## config.mk

```make
export PLATFORM = asap7
export DESIGN_NAME = pipe_hazard_ctrl
export DESIGN_NICKNAME = d
export VERILOG_FILES = /design/src/rtl/pipe_hazard_ctrl.sv
export SDC_FILE = /design/constraint.sdc
export NUM_CORES = 1
export LEC_CHECK = 0
export ABC_CLOCK_PERIOD_IN_PS = 960
export BUFFER_PORTS_ARGS = -buffer_cell BUFx4_ASAP7_75t_R
export CAP_MARGIN = 20
export CORE_AREA = 2 2 9.1 9.3
export CORNER = TC
export DETAILED_ROUTE_END_ITERATION = 6
export DIE_AREA = 0 0 11.1 11.3
export HOLD_SLACK_MARGIN = 10.0
export MAX_ROUTING_LAYER = M5
export PLACE_DENSITY_LB_ADDON = 0.1
export REMOVE_ABC_BUFFERS = 1
export SYNTH_ARGS = -nofsm -noshare
export SYNTH_HDL_FRONTEND = slang
export SYNTH_SLANG_ARGS = --single-unit
```

## constraint.sdc

```tcl
# times in ps, capacitances in fF
create_clock -name CLK -period 960 [get_ports CLK]
set_clock_uncertainty 20 [all_clocks]
set_input_delay 144 -clock CLK [delete_from_list [all_inputs] [get_ports CLK]]
set_output_delay 144 -clock CLK [all_outputs]
set_load 3 [all_outputs]
```

## src/rtl/pipe_hazard_ctrl.sv

```systemverilog
// Pipeline hazard sequencer: drives load/nop of PC, IF/ID, ID/EX, EX/WB registers.
// Latency: control outputs combinational from state+inputs; counters/flags registered.
// Backpressure: memory wait freezes all stages; load-use inserts one bubble; branches flush.
module pipe_hazard_ctrl #(
    parameter int RA_W        = 3,
    parameter int FLUSH_CYC   = 1,
    parameter int MEM_TIMEOUT = 15
) (
    input  logic            CLK,
    input  logic            RSTN,
    input  logic            id_valid,
    input  logic [RA_W-1:0] id_rs,
    input  logic [RA_W-1:0] id_rt,
    input  logic            id_uses_rs,
    input  logic            id_uses_rt,
    input  logic            ex_valid,
    input  logic            ex_is_load,
    input  logic [RA_W-1:0] ex_rd,
    input  logic            br_taken,
    input  logic            mem_req,
    input  logic            mem_ack,
    output logic            pc_load,
    output logic            ifid_load,
    output logic            ifid_nop,
    output logic            idex_load,
    output logic            idex_nop,
    output logic            exwb_load,
    output logic [15:0]     stall_cnt,
    output logic            mem_err
);

    typedef enum logic [1:0] {RUN, LU_HOLD, FLUSH, MEMWAIT} state_t;

    localparam logic [1:0] FLUSH_RELOAD = 2'(FLUSH_CYC - 1);
    localparam logic [7:0] WAIT_MAX     = 8'(MEM_TIMEOUT);

    state_t      state, state_nxt;
    state_t      saved, saved_nxt;
    logic [1:0]  flush_cnt, flush_nxt;
    logic [7:0]  wait_cnt, wait_nxt;
    logic        err_set;
    logic        lu;
    logic        mem_stall;

    // Load-use hazard: a load in EX writes a register the ID instruction reads (r0 is never a hazard)
    always_comb begin
        lu = ex_valid & ex_is_load & id_valid & (ex_rd != '0) &
             ((id_uses_rs & (id_rs == ex_rd)) | (id_uses_rt & (id_rt == ex_rd)));
        mem_stall = mem_req & ~mem_ack;
    end

    // Next-state and stage controls; priority is memory wait > branch > load-use
    always_comb begin
        pc_load   = 1'b1;
        ifid_load = 1'b1;
        ifid_nop  = 1'b0;
        idex_load = 1'b1;
        idex_nop  = 1'b0;
        exwb_load = 1'b1;
        state_nxt = state;
        saved_nxt = saved;
        flush_nxt = flush_cnt;
        wait_nxt  = wait_cnt;
        err_set   = 1'b0;

        if (!RSTN) begin
            pc_load   = 1'b0;
            ifid_load = 1'b0;
            idex_load = 1'b0;
            exwb_load = 1'b0;
            ifid_nop  = 1'b1;
            idex_nop  = 1'b1;
        end else begin
            case (state)
                RUN, LU_HOLD, FLUSH: begin
                    if (mem_stall) begin
                        // Freeze every stage; the flush counter is left untouched so FLUSH resumes intact
                        pc_load   = 1'b0;
                        ifid_load = 1'b0;
                        idex_load = 1'b0;
                        exwb_load = 1'b0;
                        saved_nxt = state;
                        wait_nxt  = 8'd1;
                        state_nxt = MEMWAIT;
                    end else if (br_taken) begin
                        ifid_nop = 1'b1;
                        idex_nop = 1'b1;
                        if (FLUSH_CYC > 1) begin
                            flush_nxt = FLUSH_RELOAD;
                            state_nxt = FLUSH;
                        end else begin
                            state_nxt = RUN;
                        end
                    end else if (state == FLUSH) begin
                        // ID holds a flushed bubble here, so load-use cannot apply
                        ifid_nop  = 1'b1;
                        flush_nxt = flush_cnt - 2'd1;
                        if (flush_cnt <= 2'd1)
                            state_nxt = RUN;
                    end else if (state == RUN && lu) begin
                        // LU_HOLD ignores the hazard, so exactly one bubble is inserted
                        pc_load   = 1'b0;
                        ifid_load = 1'b0;
                        idex_nop  = 1'b1;
                        state_nxt = LU_HOLD;
                    end else begin
                        state_nxt = RUN;
                    end
                end
                MEMWAIT: begin
                    if (mem_ack) begin
                        state_nxt = saved;
                    end else if (wait_cnt >= WAIT_MAX) begin
                        // Forced release: advance anyway and leave a sticky debug flag
                        err_set   = 1'b1;
                        state_nxt = saved;
                    end else begin
                        pc_load   = 1'b0;
                        ifid_load = 1'b0;
                        idex_load = 1'b0;
                        exwb_load = 1'b0;
                        wait_nxt  = wait_cnt + 8'd1;
                    end
                end
                default: state_nxt = RUN;
            endcase
        end
    end

    // State, counters and debug registers with synchronous active-low reset
    always_ff @(posedge CLK) begin
        if (!RSTN) begin
            state     <= RUN;
            saved     <= RUN;
            flush_cnt <= 2'd0;
            wait_cnt  <= 8'd0;
            stall_cnt <= 16'd0;
            mem_err   <= 1'b0;
        end else begin
            state     <= state_nxt;
            saved     <= saved_nxt;
            flush_cnt <= flush_nxt;
            wait_cnt  <= wait_nxt;
            if (!pc_load && stall_cnt != 16'hFFFF)
                stall_cnt <= stall_cnt + 16'd1;
            if (err_set)
                mem_err <= 1'b1;
        end
    end

endmodule

```

==> impl_metrics.ini, run 1 <==
[floorplanning]
die_w_um = 11.1
die_y_um = 11.3
pin_count = 42
num_rows = 26
initial_core_util_pct = 58.3
core_um2 = 49.3
die-area_um2 = 125

[finish]
final_nets = 291
n_antenna_cell = 0
area_growth_pct = 18.8
final_cell_mix = 41 x BUFx4, 31 x DFFHQNx1, 28 x INVx1
final_common_cell = BUFx4
drive_above_1_share_pct = 38.6

[worst_setup_path]
start_kind = input port
cp.arrival_ps = 382
worstSetupPathType = input port to primary output
endpoint_kind = primary output
r2r_setup_slack_ps = 605
worstPathMaxFanout = 21
worst-r2r-cell-count = 5
reg2reg_from = stall_cnt[0]
required_ps = 796
r2r_end = stall_cnt[11]

[sta]
grt_setup_unrepaired = false
fin_crit_ps = 546
relSlewSlack_pct = 47.9
slew_violations = 0
setup_violations = 0
tightest_slew_ps = 167
tns_ps = 0
fmax_ghz = 1.83
period_share_pct = 56.9
hold_viol = 0

[yosys]
yosys.area_share.xor_xnor_pct = 3.91
synth_warnings = 1
synth-simple-area-share_pct = 31.5
async_flop_share_pct = 0
yosysSeqAreaShare_pct = 31.5
syn-instance-count = 239
ys_types = 29
synth_area_per_cell_um2 = 0.120
synth-seq-cells = 31
synthAdderAreaFrac_pct = 0
synth_compound_area_share_pct = 24.7
ys.flop_type = DFFHQNx1
synth_comb_area_leader = simple AND/OR/NAND/NOR gates
netlist_area_um2 = 28.7

[pwr]
ir_drop_v = 0.000720
power_density_mw_per_mm2 = 2270
p_total_uw = 77.6
cellLeakagePower_nw = 33.5

[worst_hold_path]
hold-path-cell-count = 1
hold_start = wait_cnt[3]
hold_end = wait_cnt[3]
hold_class = register to register

[route]
drc = 0
drt-vias-per-instance = 7.12
drt_iter0_drc = 97
antenna_left = 0
drt_pre_antenna_iters = 3
routedWlPerCell_um = 1.81
drt_wl_total_um = 587
via_count = 2306

[clocking]
worstSkewPairLatency_ps = 51
cts_tree = done
cts.sinks = 31
hold_buffers = 0
clkSlewWorstSetupHoldPaths_ps = 28
cts_buffer_depth = 2
cts_resized = 0
h-tree-depth = 2
cts-buffers-inserted = 5
cts_setup_buffers = 0
cts_root_buf = BUFx2

[global_routing]
grt_overflow = 0
grt_pass1_vias = 2131
grt_max_degree = 52
grtUsageTotal_pct = 7.48
grt_pass1_wl_um = 954

[run]
drv_cap = 0

[place]
routabilityCongestion = 0.599
detailed_place_hpwl_um = 442
place.port_buffers = 41

[outcome]
outcome = complete, no violations
worst max-delay path by stage:
| stage | startpoint | endpoint | cells after the start |
|---|---|---|---|
| 2_1_floorplan | id_rs[0] | ifid_load | 4 |
| 3_3_place_gp | ex_rd[0] | ifid_load | 6 |
| 3_5_place_dp | ex_rd[0] | pc_load | 6 |
| 4_1_cts | ex_rd[0] | pc_load | 6 |
| 5_1_grt | ex_rd[0] | ifid_load | 6 |
| 6_report | ex_rd[0] | pc_load | 6 |
metrics by stage:
stage          worst slack, ps  cells  hold WS [ps]  cell area, µm²  utilization (%)
2_1_floorplan              471    223          31.9            27.5                -
3_3_place_gp               420    316          33.8            33.2             67.4
3_5_place_dp               415    316          34.2            33.2             67.4
4_1_cts                    415    323          33.7            33.9             68.8
5_1_grt                    407    324          35.5            34.1             69.2
6_report                   414    324          33.2            34.1             69.2
critical path: stages:
cell	delay, ps
BUFx4	22
XNOR2x2	35
AND4x1	24
OAI21x1	81
AND3x1	42
BUFx4	29
layer usage:
metal  routed length (µm)  GRT usage (%)
M3                    297           12.0
M5                     37           2.59
M4                     48           1.92
M2                    204           11.3
M7                      0              -
M6                      0              -
kinds of logic (layout without fill, tap and decap cells):
family | count (synthesis) | after routing
xor+xnor | 7 | 7
flops | 31 | 31
buf+inv | 44 | 77
compound gates | 60 | 60
simple gates | 97 | 97
layout make-up:
cell class                 instances  area [µm²]
sequential                        31        9.04
tap                               52        1.52
clock buffer                       7       0.685
multi-input combinational        164        17.3
timing repair buffer              42        4.39
fill                             276        15.2
inverter                          28        1.22
synthesized netlist by cell type, drive strengths merged (3+ instances only):
master	number	area share, %
DFFHQN	31	31
INV	28	4.3
OR3	22	6.7
AND4	19	6.8
BUF	16	4.2
OA211	15	6.1
OA21	15	5.3
AO21	12	3.7
AND3	11	3.4
NAND2	11	3.4
AND2	8	2.4
NOR2	8	2.4
OR2	7	2.1
AOI211	6	3.7
OR4	6	2.2
XNOR2	6	3.4
AOI21	4	1.6
OAI21	3	1.2
sequential cells by signal, indices dropped and copies added (netlist names):
name	count
mem_err	1
flush_cnt	2
saved	2
stall_cnt	16
state	2
wait_cnt	8
power by group:
part	leakage (nW)	switching (mW)	internal (mW)	total, mW
Combinational	25.9	0.00645	0.00670	0.0132
Sequential	6.82	0.000945	0.0390	0.0400
Clock	0.784	0.0129	0.0115	0.0244
Total	33.5	0.0203	0.0572	0.0776
Note: power is estimated with default switching activity, not from simulation.
==> run 2, diff against run 1 <==
--- a/config.mk
+++ b/config.mk
@@ -5,13 +5,13 @@
 export SDC_FILE = /design/constraint.sdc
 export NUM_CORES = 1
 export LEC_CHECK = 0
-export ABC_CLOCK_PERIOD_IN_PS = 960
+export ABC_CLOCK_PERIOD_IN_PS = 540
 export BUFFER_PORTS_ARGS = -buffer_cell BUFx4_ASAP7_75t_R
 export CAP_MARGIN = 20
-export CORE_AREA = 2 2 9.1 9.3
+export CORE_AREA = 2 2 9.3 9.5
 export CORNER = TC
 export DETAILED_ROUTE_END_ITERATION = 6
-export DIE_AREA = 0 0 11.1 11.3
+export DIE_AREA = 0 0 11.3 11.5
 export HOLD_SLACK_MARGIN = 10.0
 export MAX_ROUTING_LAYER = M5
 export PLACE_DENSITY_LB_ADDON = 0.1
==> constraint.sdc (replaced) <==
# times in ps, capacitances in fF
create_clock -name CLK -period 540 [get_ports CLK]
set_clock_uncertainty 20 [all_clocks]
set_input_delay 81 -clock CLK [delete_from_list [all_inputs] [get_ports CLK]]
set_output_delay 81 -clock CLK [all_outputs]
set_load 3 [all_outputs]
==> impl_metrics.ini, run 2 (synthesis gave the netlist of run 1 again) <==
[worst_setup_path]
endpoint_kind = primary output
required_ps = 439
cp.arrival_ps = 302
worstSetupPathType = register to primary output
start_kind = register
worstPathMaxFanout = 6

[finish]
drive_above_1_share_pct = 39.1
final_nets = 292
regArea_um2 = 9.04
final_common_cell = BUFx4
final_cell_area_um2 = 34.2
largest_reg_flops = 16
top_register = stall_cnt
multi_input_area_um2 = 17.3
n_antenna_cell = 0
top_regs = stall_cnt x16, wait_cnt x8
n_fill_cell = 304
area_growth_pct = 19.0
final_cell_mix = 41 x BUFx4, 31 x DFFHQNx1, 28 x INVx1
final_cells = 328
final_util_pct = 64.8

[route]
drt_pre_antenna_iters = 4
routedWlPerCell_um = 1.81
drt_iter0_drc = 112
antenna_left = 0
drt_wl_total_um = 594
via_count = 2266
drc = 0
drt-vias-per-instance = 6.91

[global_routing]
grt_max_degree = 52
grt_pass1_wl_um = 959
grt_pass1_vias = 2140
grt_overflow = 0
grtUsageTotal_pct = 7.34

[clocking]
cts_resized = 0
clkSlewWorstSetupHoldPaths_ps = 31
cts-buffers-inserted = 5
hold_buffers = 0
cts_root_buf = BUFx2
cts_tree = done
worstSkewPairLatency_ps = 51
h-tree-depth = 2
cts_setup_buffers = 0
cts.sinks = 31
cts_buffer_depth = 2

[pwr]
swShare_pct = 26.2
p_switching_uw = 36.1
combPwrFrac_pct = 16.8
seqPwrFrac_pct = 51.5
ir_drop_v = 0.00106
p_total_uw = 138
power_density_mw_per_mm2 = 4030
cellLeakagePower_nw = 33.4
clock_power_share_pct = 31.7
p_int_uw = 102

[sta]
tns_ps = 0
grt_setup_unrepaired = false
fmax_ghz = 2.48
setup_violations = 0
period_share_pct = 74.7
slew_violations = 0
fin_crit_ps = 403
whs_ps = 32.8
hold_viol = 0
setup_slack_ps = 137
tightest_slew_ps = 100
relSlewSlack_pct = 68.7

[place]
place.port_buffers = 41
place_area_um2 = 33.5
detailed_place_hpwl_um = 452
routabilityCongestion = 0.597
post-place-ws_ps = 173
place_inst = 320

[floorplanning]
num_rows = 27
pin_count = 42
die_w_um = 11.3
initial_core_util_pct = 54.5
core_um2 = 52.8
die-area_um2 = 130
die_y_um = 11.5

[run]
drv_cap = 0

[worst_hold_path]
hold_class = register to register

[outcome]
outcome = complete, no violations
run 2: changes by cell type in the layout (fill, tap and decap cells not counted), sizes merged:
cell,change
BUF,+2
run 2: cell type report:
class	count	share of cell area [%]
Tap cell	54	4.61
Clock buffer	8	2.09
Inverter	28	3.58
Multi-Input combinational cell	164	50.5
Sequential cell	31	26.5
Timing Repair Buffer	43	12.8
run 2: critical path, stage by stage, from the launching register on:
cell and delay [ps]:
DFFHQNx1 67, OR4x1 47, AND4x1 37, AOI21x1 35
AND3x1 34, BUFx4 29
run 2: final timing paths:
check	slack [ps]	depth (start not counted)	from	to
min	33	1	wait_cnt[3]	wait_cnt[3]
max	137	5	wait_cnt[0]	pc_load
min reg2reg	33	1	wait_cnt[3]	wait_cnt[3]
max reg2reg	183	5	stall_cnt[0]	stall_cnt[9]
run 2: power groups by stage:
stage          clock network (mW)  registers, mW  logic [mW]
6_report                   0.0437         0.0710      0.0231
3_3_place_gp                    0         0.0740      0.0230
3_5_place_dp                    0         0.0740      0.0232
2_1_floorplan                   0         0.0737      0.0134
5_1_grt                    0.0468         0.0711      0.0241
4_1_cts                    0.0440         0.0710      0.0232
run 2: routing by layer:
layer	vias to the layer above	wire (µm)	global-route usage (%)
M7	-	0	-
M6	0	0	-
M5	0	33	2.28
M4	35	44	2.10
M3	127	301	11.4
M2	1179	215	11.5
M1	925	-	-
==> run 3, diff against run 2 <==
--- a/config.mk
+++ b/config.mk
@@ -5,13 +5,14 @@
 export SDC_FILE = /design/constraint.sdc
 export NUM_CORES = 1
 export LEC_CHECK = 0
-export ABC_CLOCK_PERIOD_IN_PS = 540
+export ABC_AREA = 1
+export ABC_CLOCK_PERIOD_IN_PS = 390
 export BUFFER_PORTS_ARGS = -buffer_cell BUFx4_ASAP7_75t_R
 export CAP_MARGIN = 20
-export CORE_AREA = 2 2 9.3 9.5
+export CORE_AREA = 2 2 9.6 9.8
 export CORNER = TC
 export DETAILED_ROUTE_END_ITERATION = 6
-export DIE_AREA = 0 0 11.3 11.5
+export DIE_AREA = 0 0 11.6 11.8
 export HOLD_SLACK_MARGIN = 10.0
 export MAX_ROUTING_LAYER = M5
 export PLACE_DENSITY_LB_ADDON = 0.1
==> constraint.sdc (replaced) <==
# times in ps, capacitances in fF
create_clock -name CLK -period 390 [get_ports CLK]
set_clock_uncertainty 20 [all_clocks]
set_input_delay 58.5 -clock CLK [delete_from_list [all_inputs] [get_ports CLK]]
set_output_delay 58.5 -clock CLK [all_outputs]
set_load 3 [all_outputs]
==> impl_metrics.ini, run 3 <==
[clocking]
worstSkewPairLatency_ps = 51
clkSlewWorstSetupHoldPaths_ps = 32
cts_resized = 0
h-tree-depth = 2
cts.sinks = 31
cts_buffer_depth = 2
hold_buffers = 0
cts_root_buf = BUFx2
cts_setup_buffers = 0
cts_tree = done
cts-buffers-inserted = 5

[pwr]
cellLeakagePower_nw = 33.0
p_total_uw = 198
ir_drop_v = 0.00248
power_density_mw_per_mm2 = 5320

[yosys]
yosysSeqAreaShare_pct = 28.9
synth_area_per_cell_um2 = 0.129
yosysMostFrequentCell = INVx1
netlist_area_um2 = 31.3
ys.flop_type = DFFHQNx1
synth_warnings = 1
async_flop_share_pct = 0
synth-seq-cells = 31
syn-instance-count = 243
yosys-top-cells-count = 34 x INVx1, 31 x DFFHQNx1, 22 x AOI21x1
ys_types = 30
synth_top_area_cell = DFFHQNx1
yosys.area.top_type_share_pct = 28.9
synth_area_leaders = DFFHQNx1 29%, AOI21x1 8.2%, NAND3x1 8.2%

[sta]
fin_crit_ps = 364
slew_violations = 0
period_share_pct = 93.4
grt_setup_unrepaired = false
setup_violations = 0
tightest_slew_ps = 110
hold_viol = 0
fmax_ghz = 2.74
relSlewSlack_pct = 65.7
tns_ps = 0

[place]
place_area_um2 = 36.5
place.port_buffers = 41
detailed_place_hpwl_um = 446
routabilityCongestion = 0.587

[worst_setup_path]
worstSetupPathType = register to primary output
cp.arrival_ps = 286
endpoint_kind = primary output
cp_slowest_cell = DFFHQNx1
cp_num_buf_inv = 2
path_cells = OR3x1, OAI21x1, OA21x2, INVx1, AOI21x1, BUFx4
max_stage_delay_ps = 66
cp_top_family = compound AO/OA/AOI/OAI gates
required_ps = 312
worstPathMaxFanout = 3
start_kind = register

[floorplanning]
die_w_um = 11.6
initial_core_util_pct = 55.2
pin_count = 42
num_rows = 28
die_y_um = 11.8
die-area_um2 = 137
core_um2 = 56.7

[route]
antenna_left = 0
via_count = 2014
routedWlPerCell_um = 1.59
drt_iter0_drc = 33
drt-vias-per-instance = 5.89
drt_wl_total_um = 544
drt_pre_antenna_iters = 2
drc = 0

[finish]
regArea_um2 = 9.04
area_growth_pct = 18.8
top_register = stall_cnt
multi_input_area_um2 = 19.2
final_nets = 304
final_common_cell = BUFx4
top_regs = stall_cnt x16, wait_cnt x8
final_util_pct = 65.6
n_fill_cell = 321
final_cell_area_um2 = 37.2
largest_reg_flops = 16
n_antenna_cell = 0
drive_above_1_share_pct = 32.5
final_cell_mix = 41 x BUFx4, 34 x INVx1, 31 x DFFHQNx1

[global_routing]
grt_max_degree = 16
grt_overflow = 0
grt_pass1_wl_um = 903
grtUsageTotal_pct = 6.52
grt_pass1_vias = 2041

[outcome]
outcome = complete, no violations

[worst_hold_path]
hold_class = input port to register

[run]
drv_cap = 0
run 3: changes by cell type after synthesis, sizes merged, moves of 11 or more:
| cell | delta |
|---|---|
| OA211 | -15 |
| INV | +15 |
| OAI21 | +16 |
| OR3 | -17 |
| AND4 | -17 |
| NAND3 | +18 |
| XOR2 | +14 |
| NAND2 | +11 |
| AOI21 | +18 |
run 3: cells by family after synthesis:
family,after synthesis,synth area share (%)
buffers and inverters,53,9.92
DFF,31,28.9
AOI/OAI and AO/OA,57,21.3
and+or+nand+nor,86,31.6
xor gates and xnor gates,16,8.33
run 3: routing by layer:
metal / part of all wire (%) / vias up / global-route usage, % / wire length (µm)
M2: 41 / 1057 / 11.2 / 225
M5: 7.9 / 0 / 2.54 / 43
M6: 0 / 0 / - / 0
M1: - / 858 / - / -
M4: 7.9 / 26 / 2.28 / 43
M3: 42 / 73 / 8.71 / 231
M7: 0 / - / - / 0
run 3: stage by stage:
step | hold slack (ps) | setup slack [ps] | std cells
2_1_floorplan | 34.6 | 25.5 | 233
3_3_place_gp | 36.6 | 52.0 | 334
3_5_place_dp | 37.4 | 48.3 | 334
4_1_cts | 17.3 | 22.3 | 342
5_1_grt | 15.2 | 11.1 | 342
6_report | 18.6 | 25.7 | 342
run 3: final cells by class:
cell class / instances / area share (%)
Inverter: 43 / 5.41
Multi-Input combinational cell: 159 / 51.5
Timing Repair Buffer: 45 / 12.3
Clock inverter: 1 / 0.196
Tap cell: 56 / 4.39
Clock buffer: 7 / 1.84
Sequential cell: 31 / 24.3
run 3: worst register-to-register path: stages, from the launching register on:
cell,delay [ps]
DFFHQNx1,81
NOR3x2,39
NAND3x2,36
NOR3x2,28
NAND2x2,20
NOR2x2,15
NAND2x2,50
NAND3x1,28
AOI21x1,15
run 3: where the power goes:
part           leakage (nW)  switching (mW)  internal, mW
Clock                 0.861          0.0339        0.0295
Combinational          25.3          0.0203        0.0158
Sequential             6.83         0.00258        0.0958
run 3: worst paths after layout:
kind                start           end  slack [ps]  cells after the start
max reg2reg  stall_cnt[0]  stall_cnt[5]          44                      8
min reg2reg   wait_cnt[3]   wait_cnt[3]          35                      1
max           wait_cnt[0]     ifid_load          26                      6
min                  RSTN       mem_err          19                      2
